### src/rtl/wts_ram_arbiter.sv
// Wave-table RAM arbiter: serialises CPU and five channel fetches onto one single-port RAM.
// Build option: define WTS_CPU_PRIORITY_EN to let the CPU pre-empt the channel rotation.
module wts_ram_arbiter #(
  parameter int RAM_WORDS = 640
) (
  input  logic        clk,
  input  logic        nreset,
  input  logic        cpu_req,
  input  logic        cpu_we,
  input  logic [9:0]  cpu_a,
  input  logic [7:0]  cpu_d,
  output logic        cpu_ack,
  output logic [7:0]  cpu_q,
  input  logic [4:0]  ch_req,
  input  logic [34:0] ch_addr,
  output logic [4:0]  ch_ack,
  output logic [7:0]  ch_q,
  output logic        sram_we,
  output logic [9:0]  sram_a,
  output logic [7:0]  sram_d,
  input  logic [7:0]  sram_q
);

  typedef enum logic [1:0] {IDLE, ACCESS, READ, DONE} state_t;

  localparam logic [2:0]  CPU_ID     = 3'd5;
  localparam logic [10:0] WORD_LIMIT = 11'(RAM_WORDS);

  state_t     state;
  logic [2:0] rr;
  logic [2:0] win_id;
  logic       win_we;
  logic       win_oor;

  logic       grant_valid;
  logic [2:0] grant_id;
  logic [6:0] grant_off;
  logic [3:0] cand;
  logic       cpu_in_range;
  logic [5:0] req_vec;

  assign req_vec      = {cpu_req, ch_req};
  assign cpu_in_range = {1'b0, cpu_a} < WORD_LIMIT;

  // NOTE: combinational logic uses blocking '=' and gives every target a default first, so no latch is inferred.
  always_comb begin
    grant_valid = 1'b0;
    grant_id    = '0;
    cand        = '0;
`ifdef WTS_CPU_PRIORITY_EN
    if (cpu_req) begin
      grant_valid = 1'b1;
      grant_id    = CPU_ID;
    end
    for (int i = 0; i < 5; i++) begin
      cand = {1'b0, rr} + 4'(i);
      if (cand >= 4'd5) cand = cand - 4'd5;
      if (!grant_valid && req_vec[cand[2:0]]) begin
        grant_valid = 1'b1;
        grant_id    = cand[2:0];
      end
    end
`else
    for (int i = 0; i < 6; i++) begin
      cand = {1'b0, rr} + 4'(i);
      if (cand >= 4'd6) cand = cand - 4'd6;
      if (!grant_valid && req_vec[cand[2:0]]) begin
        grant_valid = 1'b1;
        grant_id    = cand[2:0];
      end
    end
`endif
  end

  // Wave offset of the winning channel; its page number forms the upper address bits.
  always_comb begin
    grant_off = '0;
    for (int n = 0; n < 5; n++) begin
      if (grant_id == 3'(n)) grant_off = ch_addr[7*n +: 7];
    end
  end

  // NOTE: sequential state uses non-blocking '<=' so every flop samples pre-edge values.
  always_ff @(posedge clk or negedge nreset) begin
    if (!nreset) begin
      state   <= IDLE;
      rr      <= '0;
      win_id  <= '0;
      win_we  <= 1'b0;
      win_oor <= 1'b0;
      cpu_ack <= 1'b0;
      cpu_q   <= '0;
      ch_ack  <= '0;
      ch_q    <= '0;
      sram_we <= 1'b0;
      sram_a  <= '0;
      sram_d  <= '0;
    end else begin
      case (state)
        IDLE: begin
          if (grant_valid) begin
            state  <= ACCESS;
            win_id <= grant_id;
            if (grant_id == CPU_ID) begin
              sram_a  <= cpu_a;
              sram_d  <= cpu_d;
              win_we  <= cpu_we;
              win_oor <= !cpu_in_range;
              sram_we <= cpu_we && cpu_in_range;
            end else begin
              sram_a  <= {grant_id, grant_off};
              sram_d  <= '0;
              win_we  <= 1'b0;
              win_oor <= 1'b0;
            end
`ifdef WTS_CPU_PRIORITY_EN
            if (grant_id != CPU_ID) rr <= (grant_id == 3'd4) ? 3'd0 : grant_id + 3'd1;
`else
            rr <= (grant_id == CPU_ID) ? 3'd0 : grant_id + 3'd1;
`endif
          end
        end
        ACCESS: begin
          sram_we <= 1'b0;
          state   <= READ;
        end
        READ: begin
          state <= DONE;
          if (win_id == CPU_ID) begin
            cpu_ack <= 1'b1;
            // A write completion leaves the last read value on cpu_q.
            if (!win_we) cpu_q <= win_oor ? 8'hFF : sram_q;
          end else begin
            ch_ack <= 5'd1 << win_id;
            ch_q   <= sram_q;
          end
        end
        DONE: begin
          cpu_ack <= 1'b0;
          ch_ack  <= '0;
          state   <= IDLE;
        end
        default: state <= IDLE;
      endcase
    end
  end

endmodule

### config.mk
export PLATFORM = ihp-sg13g2
export DESIGN_NAME = wts_ram_arbiter
export DESIGN_NICKNAME = d
export VERILOG_FILES = /design/src/rtl/wts_ram_arbiter.sv
export SDC_FILE = /design/constraint.sdc
export NUM_CORES = 1
export LEC_CHECK = 0
export BUFFER_PORTS_ARGS = -buffer_cell sg13g2_buf_2
export CORE_MARGIN = 20
export CORE_UTILIZATION = 57
export CTS_CLUSTER_SIZE = 7
export DETAILED_ROUTE_END_ITERATION = 7
export PLACE_DENSITY = 0.88
export SETUP_SLACK_MARGIN = 0.15
export SYNTH_ARGS = -nofsm -noshare
export SYNTH_HDL_FRONTEND = slang
export SYNTH_SLANG_ARGS = --single-unit
### constraint.sdc
create_clock -name clk -period 3.01 [get_ports clk]
set_input_delay 0.301 -clock clk [delete_from_list [all_inputs] [get_ports clk]]
set_output_delay 0.301 -clock clk [all_outputs]
set_load 0.01 [all_outputs]
### ihp-sg13g2_excerpts/config.mk
# Some lines of ihp-sg13g2/config.mk
# The design's config.mk overrides what is set with ?=.
export DONT_USE_CELLS += \
sg13g2_lgcp_1 \
sg13g2_sighold \
sg13g2_slgcp_1 \
sg13g2_dfrbp_2
export IO_PLACER_V ?= Metal2
export IO_PLACER_H ?= Metal3
export CORE_MARGIN ?= 17.5
export PLACE_DENSITY ?= 0.65
export MIN_ROUTING_LAYER    ?= Metal2
export MAX_ROUTING_LAYER    ?= Metal5
### ihp-sg13g2_excerpts/tech.lef
# Some lines of ihp-sg13g2/lef/sg13g2_tech.lef
LAYER Metal2
  TYPE ROUTING ;
  DIRECTION VERTICAL ;
  PITCH 0.48 ;
  WIDTH 0.20 ;
END Metal2
LAYER Metal3
  TYPE ROUTING ;
  DIRECTION HORIZONTAL ;
  PITCH 0.42 ;
  WIDTH 0.20 ;
END Metal3
LAYER Metal4
  TYPE ROUTING ;
  DIRECTION VERTICAL ;
  PITCH 0.48 ;
  WIDTH 0.20 ;
END Metal4
LAYER Metal5
  TYPE ROUTING ;
  DIRECTION HORIZONTAL ;
  PITCH 0.42 ;
  WIDTH 0.20 ;
END Metal5
# Some lines of ihp-sg13g2/lef/sg13g2_stdcell.lef
SITE CoreSite
  CLASS CORE ;
  SIZE 0.48 BY 3.78 ;
END CoreSite
### ihp-sg13g2_excerpts/setRC.tcl
# Some lines of ihp-sg13g2/setRC.tcl
# Resistance in kohm and capacitance in pF, per um of wire. Final timing uses extracted values instead.
set_layer_rc -layer Metal2 -resistance 2.53519E-03 -capacitance 1.69121E-04
set_layer_rc -layer Metal3 -resistance 1.54329E-03 -capacitance 1.82832E-04
set_layer_rc -layer Metal4 -resistance 6.31424E-04 -capacitance 1.66454E-04
set_layer_rc -layer Metal5 -resistance 6.84051E-04 -capacitance 8.57431E-05
set_wire_rc -signal -resistance 2.07259E-03 -capacitance 1.73072E-04
set_wire_rc -clock -resistance 2.48603E-03 -capacitance 1.44812E-04
### ihp-sg13g2_excerpts/cells.lib
/* An excerpt, not the whole library; the values are those that the flow read. Cells: for some kinds
   of gate, the type with the most total area after synthesis of the first run. Some cells of the
   worst setup path after synthesis of the first run are included. Some of that path's arcs have
   their delay table, with only the index points near the path's slews and loads. Of an arc's
   conditions, only those that set its delay on the path are kept. Further tables are examples, with
   their first few index points only. Everything else is left out. */
/* ihp-sg13g2/lib/sg13g2_stdcell_typ_1p20V_25C.lib */
library (sg13g2_stdcell_typ_1p20V_25C) {
  delay_model : table_lookup;
  capacitive_load_unit (1,pf);
  leakage_power_unit : "1pW";
  time_unit : "1ns";
  voltage_unit : "1V";
  input_threshold_pct_fall : 50;
  input_threshold_pct_rise : 50;
  nom_temperature : 25;
  nom_voltage : 1.2;
  output_threshold_pct_fall : 50;
  output_threshold_pct_rise : 50;
  slew_lower_threshold_pct_fall : 20;
  slew_lower_threshold_pct_rise : 20;
  slew_upper_threshold_pct_fall : 80;
  slew_upper_threshold_pct_rise : 80;
  operating_conditions (sg13g2_stdcell_typ_1p20V_25C) {
    process : 1;
    temperature : 25;
    voltage : 1.2;
  }
  power_lut_template (POWER_7x7ds1) {
    variable_1 : input_transition_time;
    variable_2 : total_output_net_capacitance;
  }
  lu_table_template (TIMING_DELAY_7x7ds1) {
    variable_1 : input_net_transition;
    variable_2 : total_output_net_capacitance;
  }
  power_lut_template (passive_POWER_7x1ds1) {
    variable_1 : input_transition_time;
  }
  cell (sg13g2_a221oi_1) {
    area : 14.5152;
    pin (Y) {
      direction : "output";
      function : "!((A1*A2)+(B1*B2)+C1)";
      max_capacitance : 0.3;
      timing () {
        related_pin : "B2";
        timing_sense : negative_unate;
        timing_type : combinational;
        when : "(A1 * !A2 * B1 * !C1)";
        cell_fall (TIMING_DELAY_7x7ds1) {
          index_1 ("0.0966, 0.174, 0.3294");
          index_2 ("0.001, 0.0234");
          values ( \
            "0.0800068, 0.18212", \
            "0.100425, 0.214726", \
            "0.129374, 0.268733" \
          );
        }
      }
    }
    pin (A1) {
      direction : "input";
      capacitance : 0.00296655;
    }
    pin (A2) {
      direction : "input";
      capacitance : 0.00300247;
    }
    pin (B1) {
      direction : "input";
      capacitance : 0.00292453;
    }
    pin (B2) {
      direction : "input";
      capacitance : 0.00302059;
    }
    pin (C1) {
      direction : "input";
      capacitance : 0.0028559;
    }
  }
  cell (sg13g2_and2_1) {
    area : 9.072;
    pin (X) {
      direction : "output";
      function : "(A*B)";
      max_capacitance : 0.3;
      timing () {
        related_pin : "B";
        timing_sense : positive_unate;
        timing_type : combinational;
        cell_fall (TIMING_DELAY_7x7ds1) {
          index_1 ("0.0186, 0.0966, 0.174");
          index_2 ("0.001, 0.0234, 0.039");
          values ( \
            "0.0614448, 0.117965, 0.153018", \
            "0.0973659, 0.155017, 0.190214", \
            "0.120862, 0.179861, 0.215178" \
          );
        }
      }
    }
    pin (A) {
      direction : "input";
      capacitance : 0.00254256;
    }
    pin (B) {
      direction : "input";
      capacitance : 0.00253612;
    }
  }
  cell (sg13g2_buf_4) {
    area : 14.5152;
    pin (X) {
      direction : "output";
      function : "A";
      max_capacitance : 1.2;
      timing () {
        related_pin : "A";
        timing_sense : positive_unate;
        timing_type : combinational;
        cell_fall (TIMING_DELAY_7x7ds1) {
          index_1 ("0.0186, 0.0966");
          index_2 ("0.001, 0.0936");
          values ( \
            "0.0624446, 0.126646", \
            "0.0998451, 0.165055" \
          );
        }
      }
    }
    pin (A) {
      direction : "input";
      capacitance : 0.00370215;
    }
  }
  cell (sg13g2_buf_8) {
    area : 23.5872;
    pin (X) {
      direction : "output";
      function : "A";
      max_capacitance : 2.4;
      timing () {
        related_pin : "A";
        timing_sense : positive_unate;
        timing_type : combinational;
        cell_rise (TIMING_DELAY_7x7ds1) {
          index_1 ("0.0186, 0.0966, 0.174");
          index_2 ("0.001, 0.1872");
          values ( \
            "0.0558704, 0.128711", \
            "0.0936785, 0.167695", \
            "0.118276, 0.194256" \
          );
        }
      }
    }
    pin (A) {
      direction : "input";
      capacitance : 0.00856578;
    }
  }
  cell (sg13g2_dfrbpq_1) {
    area : 48.9888;
    cell_leakage_power : 510.516;
    pin (Q) {
      direction : "output";
      function : "IQ";
      max_capacitance : 0.3;
    }
    pin (CLK) {
      direction : "input";
      capacitance : 0.00276968;
      internal_power () {
        rise_power (passive_POWER_7x1ds1) {
          index_1 ("0.0186, 0.0966");
          values ( \
            "0.0110468, 0.0106605" \
          );
        }
      }
    }
    pin (D) {
      direction : "input";
      capacitance : 0.00141962;
    }
    pin (RESET_B) {
      direction : "input";
      capacitance : 0.00508666;
    }
    ff (IQ,IQN) {
      clear : "RESET_B'";
      clocked_on : "CLK";
      next_state : "D";
    }
  }
  cell (sg13g2_mux2_1) {
    area : 18.144;
    cell_leakage_power : 246.339;
    pin (X) {
      direction : "output";
      function : "(!S*A0)+(S*A1)";
      max_capacitance : 0.3;
      timing () {
        related_pin : "A0";
        timing_sense : positive_unate;
        timing_type : combinational;
        cell_fall (TIMING_DELAY_7x7ds1) {
          index_1 ("0.0186, 0.0966");
          index_2 ("0.001, 0.0234");
          values ( \
            "0.0971854, 0.171616", \
            "0.128783, 0.204304" \
          );
        }
      }
      internal_power () {
        related_pin : "S";
        rise_power (POWER_7x7ds1) {
          index_1 ("0.0186, 0.0966, 0.174");
          index_2 ("0.001, 0.0234, 0.039");
          values ( \
            "0.00907677, 0.00945737, 0.00948487", \
            "0.00898543, 0.00934673, 0.00940513", \
            "0.00895423, 0.00924473, 0.00930633" \
          );
        }
      }
    }
    pin (A0) {
      direction : "input";
      capacitance : 0.00278055;
    }
    pin (A1) {
      direction : "input";
      capacitance : 0.00288461;
    }
    pin (S) {
      direction : "input";
      capacitance : 0.00505031;
    }
  }
  cell (sg13g2_nand4_1) {
    area : 10.8864;
    pin (Y) {
      direction : "output";
      function : "!(A*B*C*D)";
      max_capacitance : 0.3;
      timing () {
        related_pin : "B";
        timing_sense : negative_unate;
        timing_type : combinational;
        cell_fall (TIMING_DELAY_7x7ds1) {
          index_1 ("0.0186, 0.0966, 0.174");
          index_2 ("0.001, 0.0234, 0.039");
          values ( \
            "0.0712232, 0.249198, 0.371532", \
            "0.0971045, 0.281225, 0.404159", \
            "0.115536, 0.311595, 0.435433" \
          );
        }
      }
    }
    pin (A) {
      direction : "input";
      capacitance : 0.00287103;
    }
    pin (B) {
      direction : "input";
      capacitance : 0.00301034;
    }
    pin (C) {
      direction : "input";
      capacitance : 0.00302907;
    }
    pin (D) {
      direction : "input";
      capacitance : 0.00299934;
    }
  }
  cell (sg13g2_nor3_2) {
    area : 16.3296;
    pin (Y) {
      direction : "output";
      function : "!(A+B+C)";
      max_capacitance : 0.6;
      timing () {
        related_pin : "A";
        timing_sense : negative_unate;
        timing_type : combinational;
        cell_rise (TIMING_DELAY_7x7ds1) {
          index_1 ("0.0186, 0.0966, 0.174, 0.3294, 0.6408");
          index_2 ("0.001, 0.0468");
          values ( \
            "0.0698204, 0.274513", \
            "0.0948904, 0.301871", \
            "0.109775, 0.323608", \
            "0.128533, 0.362803", \
            "0.149125, 0.428172" \
          );
        }
      }
    }
    pin (A) {
      direction : "input";
      capacitance : 0.00575969;
    }
    pin (B) {
      direction : "input";
      capacitance : 0.0057518;
    }
    pin (C) {
      direction : "input";
      capacitance : 0.00557185;
    }
  }
  cell (sg13g2_o21ai_1) {
    area : 9.072;
    cell_leakage_power : 126.64;
    pin (Y) {
      direction : "output";
      function : "!((A1+A2)*B1)";
      max_capacitance : 0.3;
    }
    pin (A1) {
      direction : "input";
      capacitance : 0.00337155;
    }
    pin (A2) {
      direction : "input";
      capacitance : 0.0033406;
    }
    pin (B1) {
      direction : "input";
      capacitance : 0.00320963;
    }
  }
}
-- Word-level counts from Yosys, hierarchy flattened
Cells that the tools add are included.
- register bits: 51
- bits in latches: 0
- RAM bits: 0
- memory bits (read-only): 0
- output and inout port bits: 41
- memories kept: 0
- add/subtract/negate cells: 12
- multipliers: 0
- divide/modulo/power cells: 0
- order comparisons: 13
- eq/ne operators: 13
- shifts and indexed selects: 1
- muxes and demuxes: 50
- bitwise operators: 2
- reduce and logical (&&, ||, !) cells: 22
- operator list (kind ; count):
    3-bit two-way mux ; 13
    7-bit two-way mux ; 5
    3-bit by 4-bit less-than comparator with 1-bit output, second input constant ; 6
    4-bit by 3-bit >= comparator with 1-bit output, second input constant ; 5
    1-bit binary-select mux with 3-bit select ; 6
    3-bit subtractor, second input constant ; 6
    1-bit two-way mux ; 17
    8-bit two-way mux ; 2
    10-bit less-than comparator, second input constant ; 1
    10-bit two-way mux ; 1
    5-bit one-hot mux with 2 select lines ; 1
    3-bit equality test, second input constant ; 3
    3-bit by 2-bit adder with 4-bit output, second input constant ; 2
    3-bit by 3-bit adder with 4-bit output, second input constant ; 2
    2-bit inequality test, second input constant ; 4
    2-bit one-hot mux with 4 select lines ; 1
    2-bit AND reduction ; 4
    3-bit by 2-bit equality test with 1-bit output, second input constant ; 2
    1-bit logical AND ; 6
    1-bit logical NOT ; 6
    3-bit AND reduction ; 2
    5-bit two-way mux ; 1
    1-bit by 3-bit << shifter with 5-bit output, first input constant ; 1
    3-bit by 1-bit adder with 4-bit output, second input constant ; 1
    other kinds (11) ; 15

-- Longest topological paths before layout
Gate-level depths: netlist of the first run.
- word-level depth: 27
- gate-level depth with buffers: 13
- mapped depth without buffers: 9

-- Least setup slack after synthesis of the first run
Ideal clock, no wire load.
- path type: input-to-reg
- start: input ch_req[1]
- end: register sram_a[8]
- setup time: 0.116 ns
- arrival: 1.525 ns
- slack: 1.368 ns
- stages: 11
- path buffers: 3
- path through: buf_8 > mux2_1 > a22oi_1 > nand4_1 > nor3_2 > a221oi_1 > and2_1 > buf_4 > nor3_2 > buf_8 > a21o_1
- longest elaborated chain between the ends: 20
- elaborated cells between the ends (all ways): 37
- classes of those cells: eq/ne: 1; mux: 25; reduce/logical: 11
- ends and longest elaborated chain (element ; RTL line ; RTL):
    from (decl) ; 14 ; input logic [4:0] ch_req,
    1-bit binary-select mux with 3-bit select ; 67 ; if (!grant_valid && req_vec[cand[2:0]]) begin
    1-bit two-way mux (not written as such) ; 67 ;
    1-bit two-way mux ; 67 ;
    1-bit logical NOT ; 67 ;
    1-bit logical AND ; 67 ;
    1-bit two-way mux ; 67 ;
    1-bit logical NOT ; 67 ;
    1-bit logical AND ; 67 ;
    (+4 left out) ; -- ;
    1-bit logical NOT ; 67 ;
    1-bit logical AND ; 67 ;
    1-bit two-way mux ; 67 ;
    1-bit logical NOT ; 67 ;
    1-bit logical AND ; 67 ;
    3-bit two-way mux ; 67 ;
    3-bit equality test ; 104 ; if (grant_id == CPU_ID) begin
    10-bit two-way mux ; 104 ;
    to (signal assigned) ; 105 ; sram_a <= cpu_a;
    to (signal assigned) ; 111 ; sram_a <= {grant_id, grant_off};
    to (decl) ; 19 ; output logic [9:0] sram_a,
Several ways; a longest one is shown, not always the timed one. The select of a mux whose other input is x is not followed.
A chain may end at the register's enable or synchronous reset.

-- Worst setup path in the final report of the first run
- start: register rr[0]
- end: register sram_d[6]
- longest elaborated chain between the ends: 22
- elaborated cells between the ends (all ways): 60
- classes of those cells: add/sub: 11; order compare: 6; eq/ne: 1; mux: 31; reduce/logical: 11
- ends and longest elaborated chain (element ; RTL line ; RTL):
    from (decl) ; 30 ; logic [2:0] rr;
    from (signal assigned) ; 119 ; rr <= (grant_id == CPU_ID) ? 3'd0 : grant_id + 3'd1;
    parallel branches: the longest is 22 deep, another holds 3-bit by 1-bit adder with 4-bit output ; -- ;
    to (signal assigned) ; 106 ; sram_d <= cpu_d;
    to (decl) ; 20 ; output logic [7:0] sram_d,
Parallel ways; which one is timed is not known. The select of a mux whose other input is x is not followed.

-- The excerpt's cells in the synthesized netlist of the first run
- cells by type (library cell ; count ; area (µm²)):
    dfrbpq_1 ; 51 ; 2498.4
    mux2_1 ; 23 ; 417.3
    o21ai_1 ; 42 ; 381.0
    buf_4 ; 11 ; 159.7
    a221oi_1 ; 10 ; 145.2
    buf_8 ; 5 ; 117.9
    and2_1 ; 6 ; 54.4
    nor3_2 ; 2 ; 32.7
    nand4_1 ; 1 ; 10.9
    types not in the excerpt (29) ; 200 ; 1956.8
    all cells ; 351 ; 5774.3

-- Cell delays on the worst setup path before layout of the first run
Ideal clock, no wire load.
- path type: input-to-reg
- arrival at the input port: 0.3010 ns
- arcs (library cell ; pins ; transitions ; input slew (ns) ; output load (pF) ; cell delay (ns)):
    buf_8 ; A->X ; fall->fall ; 0.0000 ; 0.0260 ; 0.0630
    mux2_1 ; A0->X ; fall->fall ; 0.0247 ; 0.0058 ; 0.1155
    a22oi_1 ; A2->Y ; fall->rise ; 0.0431 ; 0.0031 ; 0.0832
    nand4_1 ; B->Y ; rise->fall ; 0.0676 ; 0.0145 ; 0.1968
    nor3_2 ; A->Y ; fall->rise ; 0.1931 ; 0.0096 ; 0.1529
    a221oi_1 ; B2->Y ; rise->fall ; 0.1072 ; 0.0053 ; 0.1029
    and2_1 ; B->X ; fall->fall ; 0.0867 ; 0.0036 ; 0.0993
    buf_4 ; A->X ; fall->fall ; 0.0245 ; 0.0268 ; 0.0832
    nor3_2 ; A->Y ; fall->rise ; 0.0354 ; 0.0119 ; 0.1240
    buf_8 ; A->X ; rise->rise ; 0.1140 ; 0.0314 ; 0.1114
    a21o_1 ; A2->X ; rise->rise ; 0.0333 ; 0.0014 ; 0.0922
- arrival: 1.5254 ns
- data required time: 2.8935 ns
- slack: 1.3682 ns

==> results.toml, run 1 <==
[timing]
rsz0062_at_grt = "false"
final_min_period_over_clock_period_pct = 79.3
setup-violations-final = 0
maxSlewViolCount = 0
layout_min_cycle_time_ps = 2390
achievable-frequency_mhz = 419
pins_over_their_fanout_limit = 0
clock-skew-final_ps = 7.78
final_report_hold_violation_count = 0
fin_tns_setup_ps = 0
worst_slew_margin_relative_to_its_limit_pct = 82.2
actual_transition_at_the_worst_max_transition_pin_ps = 447

[global_routing]
number_of_global_route_vias_before_repair = 3094
globalRouteOverflowTotal = 0
grt_first_pass_wirelength_um = 20700
track_usage_pct = 9.21
grt_antenna_before_repair = 0
grt_start_max_net_pins = 9

[drt]
drt_iter0_markers = 305
viasPerCell = 6.40
post-route-drc-count = 0
totalWireLength_um = 13500
route.detailed.wl_per_inst_um = 27.9
drt_first_pass_iters = 4
dr_total_vias = 3108
route.antenna.remaining_nets = 0

[floorplanning]
floorplan.io_pins = 111
fp.dieArea_um2 = 19800
taps = 0
initial_utilization_pct = 60.9
core_region_area_um2 = 9480
die_width_um = 141
num_rows = 25
die_h_um = 141

[logic_synthesis]
post_synth_main_area_contributors = "dfrbpq_1 43%, mux2_1 7.2%, o21ai_1 6.6%"
count_of_synthesis_stage_warnings_from_yosys = 1
syn_inst = 351
mapped_nets = 421
post-synth-top-area-fraction_pct = 43.3
synth_ff_type = "dfrbpq_1"
netlist_area_um2 = 5780
ys_seq_area_share_pct = 43.3
synth_most_common_cell = "dfrbpq_1"
yosysUniqueCellTypes = 38
yosys_register_bits = 51
yosys-top-cells-count = "51 x dfrbpq_1, 42 x o21ai_1, 37 x inv_1, 26 x a22oi_1, 24 x nand2_1"
post-synth-top-area-cell = "dfrbpq_1"
average_cell_area_after_synthesis_um2 = 16.5

[worst_setup_path]
startpoint_type = "flip-flop"
critical_path.endpoint_type = "flip-flop"
worst_ep_arrival_time_ps = 2510
cp_max_fo = 8
r2r-start = "rr[0]"
timing_worst_setup_path_type = "flip-flop to flip-flop"
cp.required_ps = 3130
setup.worst_path.start = "rr[0]"

[cts]
cts.hold.buffers_added = 0
cts.path.max_buffers = 2
cts_htree_levels = 3
clkSinkCount = 51
numCtsBuffers = 9
root_buffer = "buf_4"
clk_latency_ps = 240
cts_tree = "done"
post_cts.resized_instances = 0
clk_pin_slew_ps = 60
cts_setup_buffers = 0

[power_and_ir_drop]
power_leakage_nw = 213
ir_drop_uv = 13100
power_density_over_the_cells_nw_per_um2 = 495

[min_path]
min_from = "cpu_d[0]"
hp-class = "primary input to flip-flop"

[cells_and_area]
area_growth_syn_to_layout_pct = 17.8
utilization_pct = 71.8
layout.cell_area.non_filler_um2 = 6810
antenna_cells = 0
post_route_cells_drive_above_1_share_pct = 27.4
fin_nets = 553

[run_status]
run_status = "completed"

[placed_design]
port-buffer-count = 110
place_congestion = 0.574
place.detailed.hpwl_um = 11200
placed_cell_area_um2 = 6650

[job]
number_of_maximum_capacitance_violations = 0
## report_power, final
part	switching (mW)	internal, mW	total (mW)
logic	0.893	0.737	1.63
registers	0.123	1.35	1.47
clock network	0.153	0.115	0.269
## logic make-up after synthesis
family                    after synthesis  synth area share (%)
AOI/OAI and AO/OA                     105                  18.6
xor gates and xnor gates                2                 0.503
buffers and inverters                  64                  10.4
DFF                                    51                  43.3
muxes                                  31                  11.2
and+or+nand+nor                        98                  15.9
## metal layers
layer | up-vias | wire [µm] | track usage (%)
Metal1 | 1561 | - | -
Metal5 | - | 0 | 0
Metal4 | 0 | 531 | 0
Metal3 | 105 | 5730 | 13.8
Metal2 | 1442 | 7280 | 24.4
## final timing paths
kind / slack, ps / depth (start not counted) / end
min in group asynchronous: 260 / 1 / cpu_q[1]
max in group asynchronous: 1990 / 4 / sram_a[1]
worst min register to register: 290 / 2 / ch_ack[4]
worst max-delay path: 620 / 12 / sram_d[6]
worst max register to register: 620 / 12 / sram_d[6]
worst min-delay path: 240 / 3 / sram_d[0]
## cell usage in the layout, fill, tap and decap left out, drive strengths merged, types with 4 or more instances in the layout
| cell | netlist | final |
|---|---|---|
| nand2 | 24 | 24 |
| nand2b | 7 | 7 |
| a221oi | 10 | 10 |
| a21oi | 21 | 21 |
| nor4 | 4 | 4 |
| a21o | 6 | 6 |
| o21ai | 42 | 42 |
| mux2 | 27 | 27 |
| buf | 25 | 155 |
| nor2b | 7 | 7 |
| a22oi | 26 | 26 |
| nor2 | 14 | 14 |
| and2 | 6 | 6 |
| nand3 | 6 | 6 |
| nor3 | 13 | 13 |
| dfrbpq | 51 | 51 |
| inv | 39 | 44 |
| mux4 | 4 | 4 |
## sequential cells by signal, summed over array words and instances (netlist names)
register,cells
ch_q,8
rr,3
sram_we,1
win_oor,1
cpu_ack,1
sram_d,8
ch_ack,5
state,2
win_id,3
sram_a,10
cpu_q,8
win_we,1
## through the flow
step | setup slack [ps] | instances | power (mW) | hold slack (ps)
final | 624 | 486 | 3.37 | 237
after detailed placement | 691 | 472 | 3.10 | 280
after floorplan | 1370 | 351 | 2.70 | 287
after global routing | 437 | 486 | 3.56 | 218
after global placement | 841 | 472 | 3.03 | 274
after CTS | 656 | 486 | 3.36 | 231
## cell type report
cell class	instances	area (µm²)
flip-flops and latches	51	2500
clock inverters	5	27.2
repair buffers	146	1260
inverters	39	216
clock buffers	9	131
fillers	428	2670
multi-input cells	236	2670
## critical path, cell delays in order (launching register included)
cell and delay (ps):
dfrbpq_1 260, buf_1 180, buf_1 210, mux4_1 190, mux2_1 170, nor4_1 200, or3_1 130, o21ai_1 140
buf_1 210, nor3_2 180, buf_1 220, a22oi_1 130, inv_1 40
(Power assumes the default switching activity.)
==> inputs of run 2 (changes only) <==
--- a/config.mk
+++ b/config.mk
@@ -7,10 +7,10 @@
 export LEC_CHECK = 0
 export BUFFER_PORTS_ARGS = -buffer_cell sg13g2_buf_2
 export CORE_MARGIN = 20
-export CORE_UTILIZATION = 57
+export CORE_UTILIZATION = 48
 export CTS_CLUSTER_SIZE = 7
 export DETAILED_ROUTE_END_ITERATION = 7
-export PLACE_DENSITY = 0.88
+export PLACE_DENSITY = 0.79
 export SETUP_SLACK_MARGIN = 0.15
 export SYNTH_ARGS = -nofsm -noshare
 export SYNTH_HDL_FRONTEND = slang
==> constraint.sdc (replaced) <==
create_clock -name clk -period 2.1 [get_ports clk]
set_input_delay 0.21 -clock clk [delete_from_list [all_inputs] [get_ports clk]]
set_output_delay 0.21 -clock clk [all_outputs]
set_load 0.01 [all_outputs]
==> run 2 against run 1 <==
  * Routed wire length increased by 6.2%
  * Final cell count increased by 5.1%
  * Register-to-register slack got worse by 400 ps
  * Via count increased by 5.8%
  * Total power increased by 51%
  * Critical endpoint is now sram_a[5]
==> results.toml, run 2 (synthesis results as in run 1) <==
[floorplanning]
core_region_area_um2 = 11600
num_rows = 28
floorplan.io_pins = 111
initial_utilization_pct = 49.9
fp.dieArea_um2 = 22400
die_width_um = 150
die_h_um = 150
taps = 0

[worst_setup_path]
reg2reg_to = "sram_a[5]"
worst_ep_arrival_time_ps = 1970
cp_max_fo = 7
cp.required_ps = 2200
critical_path.endpoint_type = "flip-flop"
timing_worst_setup_path_type = "flip-flop to flip-flop"
startpoint_type = "flip-flop"
r2r-start = "rr[0]"
worst-r2r-cell-count = 12
register_to_register_setup_slack_ps = 230

[placed_design]
post-place-cells = 479
port-buffer-count = 110
place_congestion = 0.564
place.detailed.hpwl_um = 11600
placed_cell_area_um2 = 6720

[drt]
totalWireLength_um = 14400
post-route-drc-count = 0
route.detailed.wl_per_inst_um = 28.1
drt_iter0_markers = 230
drt_first_pass_iters = 5
viasPerCell = 6.44
dr_total_vias = 3289
route.antenna.remaining_nets = 0

[power_and_ir_drop]
power_density_over_the_cells_nw_per_um2 = 717
ir_drop_uv = 7250
power_leakage_nw = 327

[cells_and_area]
most-common-layout-cells = "121 x buf_2, 48 x dfrbpq_1, 48 x buf_1"
post_route_cells_drive_above_1_share_pct = 30.7
area_growth_syn_to_layout_pct = 22.4
most_common_library_cell_in_the_layout_ignoring_fill_and_taps = "buf_2"
fin_nets = 578
regMostFlops = "sram_a"
max_reg_flops = 10
layout.cell_area.non_filler_um2 = 7070
instances_no_fill = 511
antenna_cells = 0

[timing]
setup-violations-final = 0
rsz0062_at_grt = "false"
final_min_period_over_clock_period_pct = 89.1
worst_slew_margin_relative_to_its_limit_pct = 80.5
worst_hold_slack_across_all_endpoints_ps = 152
fin_tns_setup_ps = 0
pins_over_their_fanout_limit = 0
final_report_hold_violation_count = 0
actual_transition_at_the_worst_max_transition_pin_ps = 489
layout_min_cycle_time_ps = 1870
maxSlewViolCount = 0
clock-skew-final_ps = 8.54
achievable-frequency_mhz = 534

[cts]
numCtsBuffers = 9
cts.hold.buffers_added = 0
cts_htree_levels = 3
cts.path.max_buffers = 2
root_buffer = "buf_4"
clk_pin_slew_ps = 60
clkSinkCount = 51
clk_latency_ps = 240
cts_tree = "done"

[global_routing]
grt_antenna_before_repair = 0
number_of_global_route_vias_before_repair = 3181
globalRouteOverflowTotal = 0
grt_first_pass_wirelength_um = 21100
grt_start_max_net_pins = 9
track_usage_pct = 8.43

[min_path]
min_from = "cpu_d[5]"
hold_path_depth = 3
hp-class = "primary input to flip-flop"
min_to = "sram_d[5]"

[job]
number_of_maximum_capacitance_violations = 0

[run_status]
run_status = "completed"
-- run 2: cell count changes in the layout (fill, tap and decap cells not counted), sizes merged --
cell,previous run,this run
buf,155,180
-- run 2: through the flow --
step	power, mW	util [%]	worst slack (ps)
floorplan	3.86	-	487
global placement	4.44	58.0	27.0
detailed placement	4.50	58.0	-18.0
CTS	4.95	60.0	133
global route	5.35	61.0	133
finish	5.07	61.0	229
-- run 2: metal layers --
metal,track usage (%),up-vias,wire [µm]
Metal5,0,-,0
Metal4,0.209,0,925
Metal3,14.0,165,6530
Metal2,20.3,1510,6920
Metal1,-,1614,-
-- run 2: area by class of cell --
type                            instances  area (µm²)
Clock buffer                            9         131
Clock inverter                          5        27.2
Fill cell                             602        4520
Inverter                               39         216
Multi-Input combinational cell        236        2710
Sequential cell                        51        2500
Timing Repair Buffer                  171        1480
-- run 2: timing repair --
action | CTS | global route
endpoints found under the setup margin | 25 | 27
pin swaps | 4 | 8
setup buffers | 7 | 11
resized for setup | 7 | 8
-- run 2: worst max-delay path by stage --
stage,cells past startpoint,endpoint,slack (ps),startpoint
final,12,sram_a[5],230,rr[0]
after global placement,11,sram_a[6],30,rr[2]
after global routing,12,sram_a[0],130,rr[0]
after CTS,12,sram_a[6],130,rr[0]
after floorplan,11,sram_a[8],490,rr[0]
after detailed placement,11,sram_a[6],-20,rr[2]
-- run 2: report_power, final --
part           switching (mW)  internal [mW]
logic                    1.36           1.22
clock network           0.215          0.165
registers               0.178           1.93
total                    1.75           3.32
-- run 2: worst max-delay path: stages, from the launching register on --
cell and delay [ps]:
dfrbpq_2 200, buf_8 80, mux2_2 190, nor2_1 80, o21ai_1 180, a221oi_1 130, buf_1 100, a221oi_1 230
nand2_2 120, nor2_2 100, buf_1 130, a22oi_1 80, a221oi_1 130
==> inputs of run 3 (changes only) <==
--- a/config.mk
+++ b/config.mk
@@ -6,7 +6,7 @@
 export NUM_CORES = 1
 export LEC_CHECK = 0
 export BUFFER_PORTS_ARGS = -buffer_cell sg13g2_buf_2
-export CORE_MARGIN = 20
+export CORE_MARGIN = 22
 export CORE_UTILIZATION = 48
 export CTS_CLUSTER_SIZE = 7
 export DETAILED_ROUTE_END_ITERATION = 7
==> run 3 against run 2 <==
  * Setup slack worse by 6.9 ps
  * Final cell count up 1.2%
  * Routed wire length up 2.4%
  * Sequential power about the same
  * Clock skew up 0.56 ps
  * Critical path depth unchanged
  * Sequential cell count unchanged
  * Critical endpoint is now sram_a[6]
==> results.toml, run 3 (synthesis results as in run 1) <==
[run_status]
run_status = "completed"

[floorplanning]
initial_utilization_pct = 49.9
fp.dieArea_um2 = 23600
taps = 0
floorplan.io_pins = 111
die_width_um = 154
die_h_um = 154
num_rows = 28
core_region_area_um2 = 11600

[global_routing]
number_of_global_route_vias_before_repair = 3230
grt_first_pass_wirelength_um = 21700
track_usage_pct = 8.16
grt_antenna_before_repair = 0
grt_start_max_net_pins = 9
globalRouteOverflowTotal = 0

[cts]
clk_pin_slew_ps = 50
cts_tree = "done"
cts_htree_levels = 3
clkSinkCount = 51
cts.hold.buffers_added = 0
root_buffer = "buf_4"
clk_latency_ps = 240
numCtsBuffers = 9
cts.path.max_buffers = 2

[cells_and_area]
utilization_pct = 61.8
fin_nets = 584
regMostFlops = "sram_a"
layout.cell_area.non_filler_um2 = 7160
area_growth_syn_to_layout_pct = 23.9
max_reg_flops = 10
antenna_cells = 0
most_common_library_cell_in_the_layout_ignoring_fill_and_taps = "buf_2"
most-common-layout-cells = "122 x buf_2, 50 x buf_1, 48 x dfrbpq_1"
post_route_cells_drive_above_1_share_pct = 31.3

[drt]
route.detailed.wl_per_inst_um = 28.5
route.antenna.remaining_nets = 0
wl_metal2_um = 7280
dr_wl_metal3_um = 6770
post-route-drc-count = 0
totalWireLength_um = 14700
viasPerCell = 6.19
dr_total_vias = 3199
drt_iter0_markers = 305
drt_first_pass_iters = 4
wl_metal4_um = 674

[timing]
maxSlewViolCount = 0
final_report_hold_violation_count = 0
worst_slew_margin_relative_to_its_limit_pct = 78.7
final_min_period_over_clock_period_pct = 89.4
fin_ws_ps = 222
setup-violations-final = 0
rsz0062_at_grt = "false"
pins_over_their_fanout_limit = 0
actual_transition_at_the_worst_max_transition_pin_ps = 534
achievable-frequency_mhz = 532
fin_tns_setup_ps = 0
worst_hold_slack_across_all_endpoints_ps = 147
clock-skew-final_ps = 9.09
layout_min_cycle_time_ps = 1880

[min_path]
hp-class = "primary input to flip-flop"
min_from = "cpu_d[0]"
hold_path_depth = 3
min_to = "sram_d[0]"

[placed_design]
placed_cell_area_um2 = 6770
dpl_worst_slack_ps = 4.65
port-buffer-count = 110
place_congestion = 0.590
place.detailed.hpwl_um = 12000

[worst_setup_path]
critical_path.endpoint_type = "flip-flop"
cp.required_ps = 2200
cp_max_fo = 7
reg2reg_to = "sram_a[6]"
register_to_register_setup_slack_ps = 220
r2r-start = "rr[0]"
timing_worst_setup_path_type = "flip-flop to flip-flop"
worst-r2r-cell-count = 12
worst_ep_arrival_time_ps = 1980
startpoint_type = "flip-flop"

[power_and_ir_drop]
power_leakage_nw = 319
power_density_over_the_cells_nw_per_um2 = 717
ir_drop_uv = 9140

[job]
number_of_maximum_capacitance_violations = 0
run 3: cell types whose count changed in the layout (fill, tap and decap cells not counted), moves of 2 or more:
cell | previous run | this run
nor2_2 | 3 | 5
nor2_1 | 11 | 9
buf_4 | 10 | 12
nor3_1 | 11 | 8
buf_1 | 48 | 50
nor3_2 | 2 | 5
run 3: timing repair:
| action | in CTS | in global routing |
|---|---|---|
| setup buffers | 2 | 15 |
| gates resized for setup | 5 | 17 |
| pin swaps | 3 | 10 |
| endpoints found under the setup margin | 19 | 23 |
run 3: layout make-up:
cell class / count / area [µm²]
flip-flops and latches: 51 / 2500
fillers: 607 / 4430
inverters: 39 / 216
clock inverters: 5 / 27.2
clock buffers: 9 / 131
repair buffers: 177 / 1560
multi-input cells: 236 / 2720
run 3: worst max path at each step:
stage / endpoint / startpoint / slack, ps
after floorplan: sram_a[8] / rr[0] / 490
after global placement: sram_a[3] / rr[0] / 90
after detailed placement: sram_a[1] / rr[0] / 5
after CTS: sram_a[4] / rr[0] / 160
after global routing: sram_d[4] / rr[0] / 120
final: sram_a[6] / rr[0] / 220
run 3: stage by stage:
step	power [mW]	cells
floorplan	3.86	351
finish	5.13	517
global placement	4.46	486
CTS	4.95	502
global route	5.43	517
detailed placement	4.54	486
run 3: worst max-delay path, stage by stage, from the launching register on:
cell	delay, ps
dfrbpq_2	240
buf_8	100
buf_2	90
or2_1	130
o21ai_1	170
a221oi_1	150
buf_1	100
a221oi_1	200
nand2_2	130
nor2_2	90
buf_4	130
a22oi_1	60
a221oi_1	140
run 3: metal layers:
metal	up-vias	GRT usage, %	share of wire [%]
Metal2	1475	20.1	49
Metal3	105	13.3	46
Metal5	-	0	0
Metal1	1619	-	-
Metal4	0	0	4.6
run 3: where the power goes:
group | switching [mW] | internal, mW
Combinational | 1.36 | 1.25
Sequential | 0.196 | 1.93
Clock | 0.216 | 0.165
